**config.mk**
```make
export PLATFORM = ihp-sg13g2
export DESIGN_NAME = mem_arbiter
export DESIGN_NICKNAME = d
export VERILOG_FILES = /design/src/rtl/mem_arbiter.sv
export SDC_FILE = /design/constraint.sdc
export NUM_CORES = 1
export LEC_CHECK = 0
export BUFFER_PORTS_ARGS = -buffer_cell sg13g2_buf_2
export CAP_MARGIN = 20
export CORE_MARGIN = 20
export CORE_UTILIZATION = 40
export CTS_BUF_LIST = sg13g2_buf_4 sg13g2_buf_8
export DETAILED_ROUTE_END_ITERATION = 8
export MAX_ROUTING_LAYER = Metal4
export PLACE_DENSITY = 0.65
export SYNTH_ARGS = -nofsm -noshare
export SYNTH_HDL_FRONTEND = slang
export SYNTH_SLANG_ARGS = --single-unit
export TNS_END_PERCENT = 5
```
**constraint.sdc**
```tcl
create_clock -name clk -period 1.5 [get_ports clk]
set_input_delay 0.3 -clock clk [delete_from_list [all_inputs] [get_ports clk]]
set_output_delay 0.3 -clock clk [all_outputs]
set_load 0.005 [all_outputs]
```
**src/rtl/mem_arbiter.sv**
```systemverilog
// -----------------------------------------------------------------------------
// mem_arbiter
//
// Shares one single-port unified instruction/data memory between the fetch
// stage and the memory stage. One memory transaction is in flight at a time.
// Address, write enable and write data are captured at grant and held stable
// for the whole transaction; read data is registered per requester.
//
// Optional feature (compile-time macro): MEM_ARB_STARVE_GUARD_EN
//   When defined, a counter tracks data grants taken while fetch is waiting.
//   Once it reaches STARVE_LIMIT, the next IDLE decision goes to fetch even
//   if a data request is pending. When undefined, data has strict priority
//   and no counter exists.
//
// Parameters:
//   ADDR_W        address width
//   DATA_W        data width
//   STARVE_LIMIT  data grants tolerated while fetch waits (guard build only)
//
// Ports:
//   clk        in   clock, rising edge
//   rst        in   synchronous active-high reset
//   if_req     in   fetch read request, held until if_ready
//   if_addr    in   fetch address
//   if_ready   out  one-cycle pulse: fetch complete
//   if_rdata   out  registered fetch data
//   dm_req     in   data request, held until dm_ready
//   dm_we      in   1 = store, 0 = load
//   dm_addr    in   data address
//   dm_wdata   in   store data
//   dm_ready   out  one-cycle pulse: data access complete
//   dm_rdata   out  registered load data
//   mem_req    out  memory request, high for whole transaction
//   mem_we     out  memory write enable
//   mem_addr   out  registered memory address
//   mem_wdata  out  registered memory write data
//   mem_rdata  in   memory read data, valid with mem_ack
//   mem_ack    in   one-cycle completion pulse from memory
//   arb_busy   out  high whenever the FSM is not IDLE
// -----------------------------------------------------------------------------
module mem_arbiter #(
    parameter int ADDR_W       = 32,
    parameter int DATA_W       = 32,
    parameter int STARVE_LIMIT = 4
) (
    input  logic              clk,
    input  logic              rst,
    input  logic              if_req,
    input  logic [ADDR_W-1:0] if_addr,
    output logic              if_ready,
    output logic [DATA_W-1:0] if_rdata,
    input  logic              dm_req,
    input  logic              dm_we,
    input  logic [ADDR_W-1:0] dm_addr,
    input  logic [DATA_W-1:0] dm_wdata,
    output logic              dm_ready,
    output logic [DATA_W-1:0] dm_rdata,
    output logic              mem_req,
    output logic              mem_we,
    output logic [ADDR_W-1:0] mem_addr,
    output logic [DATA_W-1:0] mem_wdata,
    input  logic [DATA_W-1:0] mem_rdata,
    input  logic              mem_ack,
    output logic              arb_busy
);

    typedef enum logic [2:0] {
        IDLE    = 3'd0,
        BUSY_IF = 3'd1,
        BUSY_DM = 3'd2,
        RESP_IF = 3'd3,
        RESP_DM = 3'd4
    } state_t;

    state_t            state_q, state_d;
    logic [ADDR_W-1:0] mem_addr_q, mem_addr_d;
    logic              mem_we_q, mem_we_d;
    logic [DATA_W-1:0] mem_wdata_q, mem_wdata_d;
    logic [DATA_W-1:0] if_rdata_q, if_rdata_d;
    logic [DATA_W-1:0] dm_rdata_q, dm_rdata_d;

    // Grant decisions taken in IDLE; used by the FSM and by the starve counter.
    logic grant_if;
    logic grant_dm;
    // High when fetch must win over a pending data request.
    logic fetch_first;

    // A limit below one would make the guard override data on every request.
    if (STARVE_LIMIT < 1) begin : g_limit_invalid
    end

`ifdef MEM_ARB_STARVE_GUARD_EN
    localparam int CNT_W = $clog2(STARVE_LIMIT + 1);

    logic [CNT_W-1:0] starve_q, starve_d;

    assign fetch_first = if_req && (starve_q >= CNT_W'(STARVE_LIMIT));

    always_comb begin
        starve_d = starve_q;
        if (grant_if) begin
            starve_d = '0;
        end else if (grant_dm && if_req) begin
            starve_d = starve_q + 1'b1;
        end
    end

    always_ff @(posedge clk) begin
        if (rst) begin
            starve_q <= '0;
        end else begin
            starve_q <= starve_d;
        end
    end
`else
    // Strict data priority: fetch never overrides a pending data request.
    assign fetch_first = 1'b0;
`endif

    always_comb begin
        state_d     = state_q;
        mem_addr_d  = mem_addr_q;
        mem_we_d    = mem_we_q;
        mem_wdata_d = mem_wdata_q;
        if_rdata_d  = if_rdata_q;
        dm_rdata_d  = dm_rdata_q;
        grant_if    = 1'b0;
        grant_dm    = 1'b0;

        case (state_q)
            IDLE: begin
                if (fetch_first) begin
                    grant_if = 1'b1;
                end else if (dm_req) begin
                    grant_dm = 1'b1;
                end else if (if_req) begin
                    grant_if = 1'b1;
                end

                if (grant_dm) begin
                    state_d     = BUSY_DM;
                    mem_addr_d  = dm_addr;
                    mem_we_d    = dm_we;
                    mem_wdata_d = dm_wdata;
                end else if (grant_if) begin
                    // Write data is irrelevant for a fetch; leave it as is.
                    state_d    = BUSY_IF;
                    mem_addr_d = if_addr;
                    mem_we_d   = 1'b0;
                end
            end

            BUSY_IF: begin
                if (mem_ack) begin
                    if_rdata_d = mem_rdata;
                    state_d    = RESP_IF;
                end
            end

            BUSY_DM: begin
                if (mem_ack) begin
                    // Stores complete without disturbing the last load result.
                    if (!mem_we_q) begin
                        dm_rdata_d = mem_rdata;
                    end
                    state_d = RESP_DM;
                end
            end

            // The requester still holds its old request during the pulse,
            // so nothing is granted until the following IDLE cycle.
            RESP_IF: state_d = IDLE;
            RESP_DM: state_d = IDLE;

            default: state_d = IDLE;
        endcase
    end

    always_ff @(posedge clk) begin
        if (rst) begin
            state_q     <= IDLE;
            mem_addr_q  <= '0;
            mem_we_q    <= 1'b0;
            mem_wdata_q <= '0;
            if_rdata_q  <= '0;
            dm_rdata_q  <= '0;
        end else begin
            state_q     <= state_d;
            mem_addr_q  <= mem_addr_d;
            mem_we_q    <= mem_we_d;
            mem_wdata_q <= mem_wdata_d;
            if_rdata_q  <= if_rdata_d;
            dm_rdata_q  <= dm_rdata_d;
        end
    end

    assign mem_req   = (state_q == BUSY_IF) || (state_q == BUSY_DM);
    // The captured write enable outlives the transaction; only expose it
    // while the request is actually on the memory port.
    assign mem_we    = mem_we_q && mem_req;
    assign mem_addr  = mem_addr_q;
    assign mem_wdata = mem_wdata_q;
    assign if_ready  = (state_q == RESP_IF);
    assign dm_ready  = (state_q == RESP_DM);
    assign if_rdata  = if_rdata_q;
    assign dm_rdata  = dm_rdata_q;
    assign arb_busy  = (state_q != IDLE);

endmodule

```
## Yosys cells after proc, flatten, opt, wreduce, memory -nomap -nowiden

Index checks and enable logic that the tools add are counted.

- Word-level logic and storage cells: 38
- Register bits: 132
- Input port bits: 134

- Equal/unequal tests: 7
- Mux-type cells: 14
- Reductions and logical operators: 10
- Bitwise gates (word level): 1

Operators by type and width:

| cell | count |
|---|---|
| two-way mux 32 bit | 2 |
| two-way mux 3 bit | 4 |
| case mux 3 bit (3 select lines) | 1 |
| two-way mux 1 bit | 7 |
| equality test 3 x 2 -> 1 bit, second input constant | 2 |
| AND reduction 2 bit | 3 |
| AND reduction 3 bit | 2 |
| inequality test 2 bit, second input constant | 2 |
| equality test 3 x 1 -> 1 bit, second input constant | 1 |
| equality test 3 bit, second input constant | 1 |
| zero test 3 bit | 1 |
| inequality test 3 bit, second input constant | 1 |
| nonzero test 3 bit | 1 |
| nonzero test 2 bit | 1 |
| logical AND 1 bit | 1 |
| logical OR 1 bit | 1 |
| inverter 1 bit | 1 |

## Longest topological paths before layout

Gate-level depths: netlist (run 1).

- Depth after elaboration: 6
- Depth in mapped cells: 7

## Least setup slack after synthesis (run 1)

Ideal clock, no wire load.

- Path type: register -> register
- From: register state_q[2]
- To: register dm_rdata_q[10] (netlist: dm_rdata[10])
- Slack: 0.379 ns
- Data arrival time: 0.999 ns
- Clock period less this slack: 1.121 ns
- Stages on the path, launching flop included: 6
- Setup time: 0.122 ns
- Cell sequence: dfrbpq_1 buf_16 nand2b_2 nor4_2 buf_8 mux2_1

- Longest elaborated chain between the ends: 2

Ends and longest elaborated chain:

| element | line | RTL |
|---|---|---|
| start: declaration | 75 | `state_t state_q, state_d;` |
| start signal: assignment | 188 | `state_q <= state_d;` |
| equality test 3 x 2 -> 1 bit | 130 | `case (state_q)` |
| AND reduction 3 bit (no source line) | -- |  |
| end signal: assignment | 193 | `dm_rdata_q <= dm_rdata_d;` |
| end: declaration | 80 | `logic [DATA_W-1:0] dm_rdata_q, dm_rdata_d;` |

No other way between the ends.
A chain may end at the register's enable or synchronous reset.

## Worst setup path in the final report (run 1)

- From: register state_q[0]
- To: output mem_we

- Longest elaborated chain between the ends: 3

Ends and longest elaborated chain:

| element | line | RTL |
|---|---|---|
| equality test 3 x 1 -> 1 bit or equality test 3 x 2 -> 1 bit (tied branches) | 197 | `assign mem_req = (state_q == BUSY_IF) \|\| (state_q == BUSY_DM);` |
| logical OR 1 bit (*) | 197 |  |
| logical AND 1 bit (*) | 200 | `assign mem_we = mem_we_q && mem_req;` |
| end: declaration | 59 | `output logic mem_we,` |

Mark *: on every way between the ends. The rest lies on a longest branch, timed or not.

==> impl_metrics.tcl, run 1 <==
set metrics [dict create \
    outcome "finished, violations left" \
    violations "fanout limit" \
    ctsResizeCount 0 \
    fillers 1571 \
    maxSlewViolCount 0 \
    hold_path_class "input port to flop" \
    synth.avg_cell_area_um2 18.1 \
    drc_errors 0 \
    whs_ns 0.173 \
    totalWireLength_um 30800 \
    clock_tree.root_cell "buf_8" \
    cts_tree "done" \
    final_nets 1267 \
    wl_per_cell_um 27.1 \
    ctsHoldBuffers 0 \
    dieArea_mm2 0.0447 \
    crit_type "flop to output port" \
    drt_pass1_iterations 4 \
    grt_first_pass_wirelength_um 45800 \
    ys_ff_latch 132 \
    clock_latency_ns 0.30 \
    dp_hpwl_um 25000 \
    peakVddDrop_mv 18.1 \
    std_cell_rows 44 \
    critPathMaxFanout 6 \
    place_inst 1082 \
    cp_data_arrival_time_ns 1.06 \
    setup_viol 0 \
    fin_setup_tns_ns 0 \
    grt_max_degree 17 \
    required_ns 1.20 \
    worstSetupEndpointType "output port" \
    slew_headroom 0.828 \
    yosys-top-cells-count "dfrbpq_1 (132), a21oi_1 (98), nor3_1 (67)" \
    powerDensity_mw_per_mm2 593 \
    synth_top_area_frac 0.550 \
    fin_crit_sh 0.906 \
    synthFlopType "dfrbpq_1" \
    via_count 6069 \
    path_clk_slew_ns 0.02 \
    grt_pass1_vias 6426 \
    antenna_cells 0 \
    final_util 0.581 \
    gr-total-overflow 0 \
    core_mm2 0.0284 \
    hold_violations 0 \
    antenna_found_initial 0 \
    nWellTaps 0 \
    die_h_um 211 \
    cts_setup_buffers 0 \
    io_pins 267 \
    synth.most_common_cell "dfrbpq_1" \
    numClockSinks 132 \
    grt.total_usage 0.125 \
    cts_made_buffers 49 \
    htreeDepth 5 \
    synth_area_leaders "dfrbpq_1 (55%), mux2_1 (9.9%), a21oi_1 (7.6%)" \
    initial_core_util 0.413 \
    clockBufferDepth 3 \
    stdcell_count 1135 \
    gp_congestion 0.733 \
    via_per_inst 5.35 \
    tightest_slew_ns 0.430 \
    fmax_ghz 0.736 \
    antenna_left 0 \
    die_x_um 211 \
    rsz0062_at_grt "false" \
    yosysWarnings 1 \
    drv_fanout 1 \
    maxCapViolCount 0 \
    yosysUniqueCellTypes 23 \
    area.growth.synth_to_final_pct 40.7 \
    yosys.area.top_type "dfrbpq_1" \
    leakagePower_uw 0.843 \
    drive_gt1_frac 0.298 \
    place.port_buffers 266 \
    critPathLaunchType "flop" \
    mappedNetlistArea_mm2 0.0117 \
    syn_inst 648 \
    fin_crit_ns 1.36 \
    seq_area_frac_synth 0.550 \
    initialDrtViolationCount 273 \
    skew_ns 0.00536 \
]
per-layer routing:
layer / up-vias / wire length, µm / GRT usage
Metal1: 3237 / - / -
Metal2: 2719 / 16100 / 0.221
Metal3: 113 / 13800 / 0.146
Metal4: 0 / 880 / 0.00386
Metal5: - / 0 / -
kinds of logic (layout without fill, tap and decap cells):
kind of cell | after synthesis | after routing | synth area share
simple gates | 211 | 211 | 0.164
other cells | 1 | 132 | 0.000618
buf+inv | 75 | 431 | 0.0578
mux | 64 | 64 | 0.0988
flops | 132 | 132 | 0.550
compound gates | 164 | 164 | 0.127
xor+xnor | 1 | 1 | 0.00124
registers in the layout (all words and copies together) (netlist names):
name and flops:
dm_rdata 32, if_rdata 32, mem_addr 32, mem_wdata 32, mem_we_q 1, state_q 3
power by group:
group	internal [µW]	switching [µW]	total (µW)
logic	502	572	1070
clock network	2390	1180	3570
registers	5070	83.3	5150
total	7970	1840	9800
critical path, stage by stage, from the launching register on:
cell	delay [ns]
dfrbpq_1	0.23
buf_1	0.17
xnor2_1	0.08
nor2_1	0.09
and2_1	0.11
buf_2	0.09
layout by cell type (no fill, tap or decap):
cell      count
a21oi_1      98
and2_1        2
buf_1        87
buf_2       279
buf_4         3
buf_8        53
dfrbpq_1    132
inv_1         9
mux2_1       64
nand2_1       2
nand2b_2      1
nand3_1      65
nor2_1        4
nor2b_1      64
nor3_1       67
nor3_2        1
nor4_1        2
nor4_2        1
o21ai_1      66
or2_1         2
tiehi       132
xnor2_1       1
per-stage QoR:
step,power (µW),setup slack [ns],instance area (µm²)
detailed placement,6270,0.239,15300
global route,10100,0.0229,16500
global placement,6250,0.269,15300
finish,9800,0.141,16500
CTS,9850,0.0985,16500
floorplan,5760,0.379,12700
final timing paths:
check / start / endpoint / slack, ns / depth (start not counted)
min: dm_wdata[27] / mem_wdata[27] / 0.17 / 3
min reg2reg: mem_addr[18] / mem_addr[18] / 0.29 / 2
max reg2reg: state_q[1] / mem_wdata[17] / 0.23 / 6
max: state_q[0] / mem_we / 0.14 / 5
area by class of cell:
| cell class | instances | area, µm² | area share |
|---|---|---|---|
| tie | 132 | 958 | 0.0580 |
| clock buffer | 49 | 1160 | 0.0699 |
| sequential | 132 | 6470 | 0.391 |
| inverter | 5 | 27.2 | 0.00165 |
| timing repair buffer | 373 | 3300 | 0.200 |
| multi-input combinational | 440 | 4600 | 0.278 |
| clock inverter | 4 | 21.8 | 0.00132 |
(Power assumes the default switching activity.)
==> run 2, diff against run 1 <==
- MAX_ROUTING_LAYER: Metal4 -> not set
- SETUP_SLACK_MARGIN: not set -> 0.05
==> impl_metrics.tcl, run 2 (synthesized netlist as in run 1, its figures left out) <==
set metrics [dict create \
    required_ns 1.20 \
    fillers 1570 \
    maxSlewViolCount 0 \
    layout_commonest_cell "buf_2" \
    setup_viol 0 \
    gr-total-overflow 0 \
    crit_family "flip-flops" \
    clockBufferDepth 3 \
    grt_pass1_vias 6398 \
    grt_first_pass_wirelength_um 45700 \
    rsz0062_at_grt "false" \
    drt_pass1_iterations 4 \
    cts_made_buffers 49 \
    wl_metal3_um 13800 \
    via_count 6068 \
    place.port_buffers 266 \
    grt.total_usage 0.0903 \
    fin_setup_tns_ns 0 \
    dieArea_mm2 0.0447 \
    cp_data_arrival_time_ns 1.03 \
    hold_path_class "input port to flop" \
    die_h_um 211 \
    slew_headroom 0.836 \
    pre_cts_slack_ns 0.239 \
    nWellTaps 0 \
    cp_slowest_cell "dfrbpq_1" \
    maxCapViolCount 0 \
    drv_fanout 1 \
    outcome "finished, violations left" \
    totalWireLength_um 30800 \
    die_x_um 211 \
    multi_input_area_mm2 0.00460 \
    antenna_found_initial 0 \
    regArea_mm2 0.00647 \
    gp_congestion 0.585 \
    core_mm2 0.0284 \
    crit_type "flop to output port" \
    grt_max_degree 17 \
    numClockSinks 132 \
    fin_crit_sh 0.888 \
    clock_latency_ns 0.30 \
    setup_slack_ns 0.168 \
    cp_slowest_stage_delay_ns 0.23 \
    std_cell_rows 44 \
    tightest_slew_ns 0.410 \
    cts_setup_buffers 0 \
    peakVddDrop_mv 18.0 \
    wl_metal4_um 571 \
    highest_layer "Metal4" \
    skew_ns 0.00506 \
    final_nets 1267 \
    leakagePower_uw 0.843 \
    area.growth.synth_to_final_pct 40.7 \
    powerDensity_mw_per_mm2 593 \
    fin_crit_ns 1.33 \
    drt-metal2-wl_um 16400 \
    antenna_left 0 \
    via_per_inst 5.35 \
    violations "fanout limit" \
    worstSetupEndpointType "output port" \
    path_buf_inv 2 \
    initialDrtViolationCount 239 \
    antenna_cells 0 \
    initial_core_util 0.413 \
    critPathMaxFanout 6 \
    path_clk_slew_ns 0.02 \
    cts_tree "done" \
    fmax_ghz 0.751 \
    drive_gt1_frac 0.299 \
    htreeDepth 5 \
    io_pins 267 \
    drc_errors 0 \
    critPathLaunchType "flop" \
    wl_per_cell_um 27.1 \
    layout_common_cells "buf_2 (280), dfrbpq_1 (132), tiehi (132)" \
    clock_tree.root_cell "buf_8" \
    hold_violations 0 \
    dp_hpwl_um 25000 \
    path_cells "buf_2 > xnor2_1 > nor2_1 > and2_1 > buf_2" \
    cp_common_cell "buf_2" \
]
[run 2: cell types whose count changed in the layout (fill, tap and decap cells not counted)]
cell	previous run	this run
buf_1	87	86
buf_2	279	280
[run 2: layout make-up]
class	count	share of cell area
clock inverter	4	0.00132
timing repair buffer	373	0.200
inverter	5	0.00165
multi-input combinational	440	0.278
sequential	132	0.391
tie	132	0.0580
clock buffer	49	0.0699
[run 2: tightest hold or removal path: stages]
cell,delay (ns)
buf_2,0.06
nand3_1,0.03
a21oi_1,0.05
[run 2: power breakdown]
| part | internal [µW] | switching (µW) |
|---|---|---|
| clock network | 2390 | 1180 |
| logic | 502 | 575 |
| registers | 5070 | 83.7 |
| total | 7970 | 1840 |
[run 2: worst paths after layout]
path / startpoint / to / slack [ns] / cells past startpoint
max: state_q[0] / mem_we / 0.17 / 5
min: dm_wdata[27] / mem_wdata[27] / 0.17 / 3
max reg2reg: state_q[1] / mem_wdata[8] / 0.23 / 6
min reg2reg: mem_addr[18] / mem_addr[18] / 0.29 / 2
[run 2: repair_timing]
item,CTS,global route
hold buffers,0,0
gates resized for setup,0,1
endpoints found under the setup margin,0,1
[run 2: per-layer routing]
| layer | global-route usage | vias up |
|---|---|---|
| Metal1 | - | 3236 |
| Metal2 | 0.220 | 2750 |
| Metal3 | 0.146 | 82 |
| Metal4 | 0.00386 | 0 |
| Metal5 | 0 | - |
[run 2: metrics by stage]
step	cells	hold slack [ns]	util	cell area (µm²)	total power (µW)
after global placement	1082	0.281	0.540	15300	6250
final	1135	0.173	0.582	16500	9800
after floorplan	779	0.278	-	12700	5760
after global routing	1135	0.151	0.582	16500	10100
after detailed placement	1082	0.284	0.540	15300	6270
after CTS	1135	0.151	0.581	16500	9850
==> run 3, diff against run 2 <==
==> constraint.sdc (replaced) <==
create_clock -name clk -period 1.5 [get_ports clk]
set_input_delay 0.3 -clock clk [delete_from_list [all_inputs] [get_ports clk]]
set_output_delay 0.3 -clock clk [all_outputs]
set_load 0.1 [all_outputs]
==> impl_metrics.tcl, run 3 (synthesized netlist as in run 1, its figures left out) <==
set metrics [dict create \
    crit_start "state_q[0]" \
    clock_latency_ns 0.30 \
    clockBufferDepth 3 \
    p_total_uw 10600 \
    core_mm2 0.0284 \
    die_x_um 211 \
    cp_data_arrival_time_ns 1.12 \
    power_frac_seq 0.485 \
    fin_setup_tns_ns 0 \
    powerDensity_mw_per_mm2 639 \
    place.port_buffers 266 \
    setup_viol 0 \
    power.switching_uw 2620 \
    nWellTaps 0 \
    violations "fanout limit" \
    dieArea_mm2 0.0447 \
    fin_crit_sh 0.946 \
    grt_first_pass_wirelength_um 45000 \
    maxSlewViolCount 0 \
    wl_per_cell_um 26.4 \
    antenna_cells 0 \
    worstSetupEndpointType "output port" \
    drv_fanout 1 \
    p_clk_frac 0.335 \
    via_count 6029 \
    whs_ns 0.177 \
    tightest_slew_ns 0.287 \
    gr-total-overflow 0 \
    rrSetupSlack_ns 0.23 \
    gp_congestion 0.582 \
    path_clk_slew_ns 0.03 \
    intPower_uw 8000 \
    crit_type "flop to output port" \
    clock_tree.root_cell "buf_8" \
    numClockSinks 132 \
    layout_commonest_cell "buf_2" \
    p_sw_frac 0.247 \
    area.growth.synth_to_final_pct 41.6 \
    r2r-start "state_q[1]" \
    leakagePower_uw 0.832 \
    critPathMaxFanout 6 \
    design_area_mm2 0.0166 \
    layout_common_cells "buf_2 (278), dfrbpq_1 (132), tiehi (132)" \
    outcome "finished, violations left" \
    timing.rr.end "mem_addr[6]" \
    grt_max_degree 17 \
    critPathLaunchType "flop" \
    antenna_found_initial 0 \
    dp_hpwl_um 24600 \
    ctsHoldBuffers 0 \
    cts_made_buffers 49 \
    required_ns 1.20 \
    slew_headroom 0.886 \
    die_h_um 211 \
    rr_worst_depth 6 \
    combPwrFrac 0.180 \
    grt.total_usage 0.0889 \
    initialDrtViolationCount 271 \
    rsz0062_at_grt "true" \
    drive_gt1_frac 0.297 \
    endpoint "if_ready" \
    drt_pass1_iterations 4 \
    skew_ns 0.00525 \
    drc_errors 0 \
    via_per_inst 5.27 \
    totalWireLength_um 30300 \
    initial_core_util 0.413 \
    placed_area_mm2 0.0154 \
    fillers 1597 \
    grt_pass1_vias 6481 \
    std_cell_rows 44 \
    fin_crit_ns 1.42 \
    peakVddDrop_mv 9.20 \
    hold_violations 0 \
    maxCapViolCount 0 \
    hold_path_class "input port to flop" \
    io_pins 267 \
    cts_tree "done" \
    htreeDepth 5 \
    final_nets 1276 \
    antenna_left 0 \
    fmax_ghz 0.705 \
]
==> run 3: power groups by stage <==
stage          logic [µW]  clock network, µW  registers (µW)
3_5_place_dp         1910                  0            5190
2_1_floorplan         627                  0            5930
4_1_cts              1910               3590            5160
3_3_place_gp         1900                  0            5190
5_1_grt              2030               3760            5170
6_report             1910               3550            5160
==> run 3: worst min path at each step <==
stage               slack, ns  cells past startpoint          from            end
global placement         0.28                      2   mem_addr[6]    mem_addr[6]
detailed placement       0.28                      2   mem_addr[2]    mem_addr[2]
floorplan                0.30                      2      mem_we_q       mem_we_q
CTS                      0.15                      3  dm_wdata[25]  mem_wdata[25]
finish                   0.18                      3  dm_wdata[25]  mem_wdata[25]
global route             0.14                      3  dm_wdata[23]  mem_wdata[23]
==> run 3: metrics by stage <==
step / setup WS, ns / instances / util
global route: 0.0159 / 1144 / 0.585
CTS: 0.0652 / 1144 / 0.585
finish: 0.0816 / 1144 / 0.585
detailed placement: 0.187 / 1090 / 0.543
global placement: 0.217 / 1090 / 0.543
floorplan: 0.0265 / 779 / -
==> run 3: what timing repair did <==
item                                    4_1_cts  5_1_grt
resized for setup                             1        1
pin swaps                                     1        0
endpoints found under the setup margin        1        3
cloned                                        0        0
setup buffers                                 1        0
==> run 3: metal layers <==
metal	GRT usage	wire, µm
Metal5	0	0
Metal4	0	437
Metal3	0.143	13500
Metal2	0.221	16300
==> run 3: final cells by class <==
class | count | area, µm² | share of cell area
multi-input cells | 440 | 4610 | 0.277
tie cells | 132 | 958 | 0.0576
clock inverters | 4 | 21.8 | 0.00131
clock buffers | 49 | 1160 | 0.0695
repair buffers | 382 | 3390 | 0.204
flip-flops and latches | 132 | 6470 | 0.389
inverters | 5 | 29.0 | 0.00175
==> run 3: critical path, cell delays in order (launching register included) <==
cell,delay [ns]
dfrbpq_1,0.25
buf_1,0.18
inv_1,0.08
nor2_1,0.07
buf_2,0.24
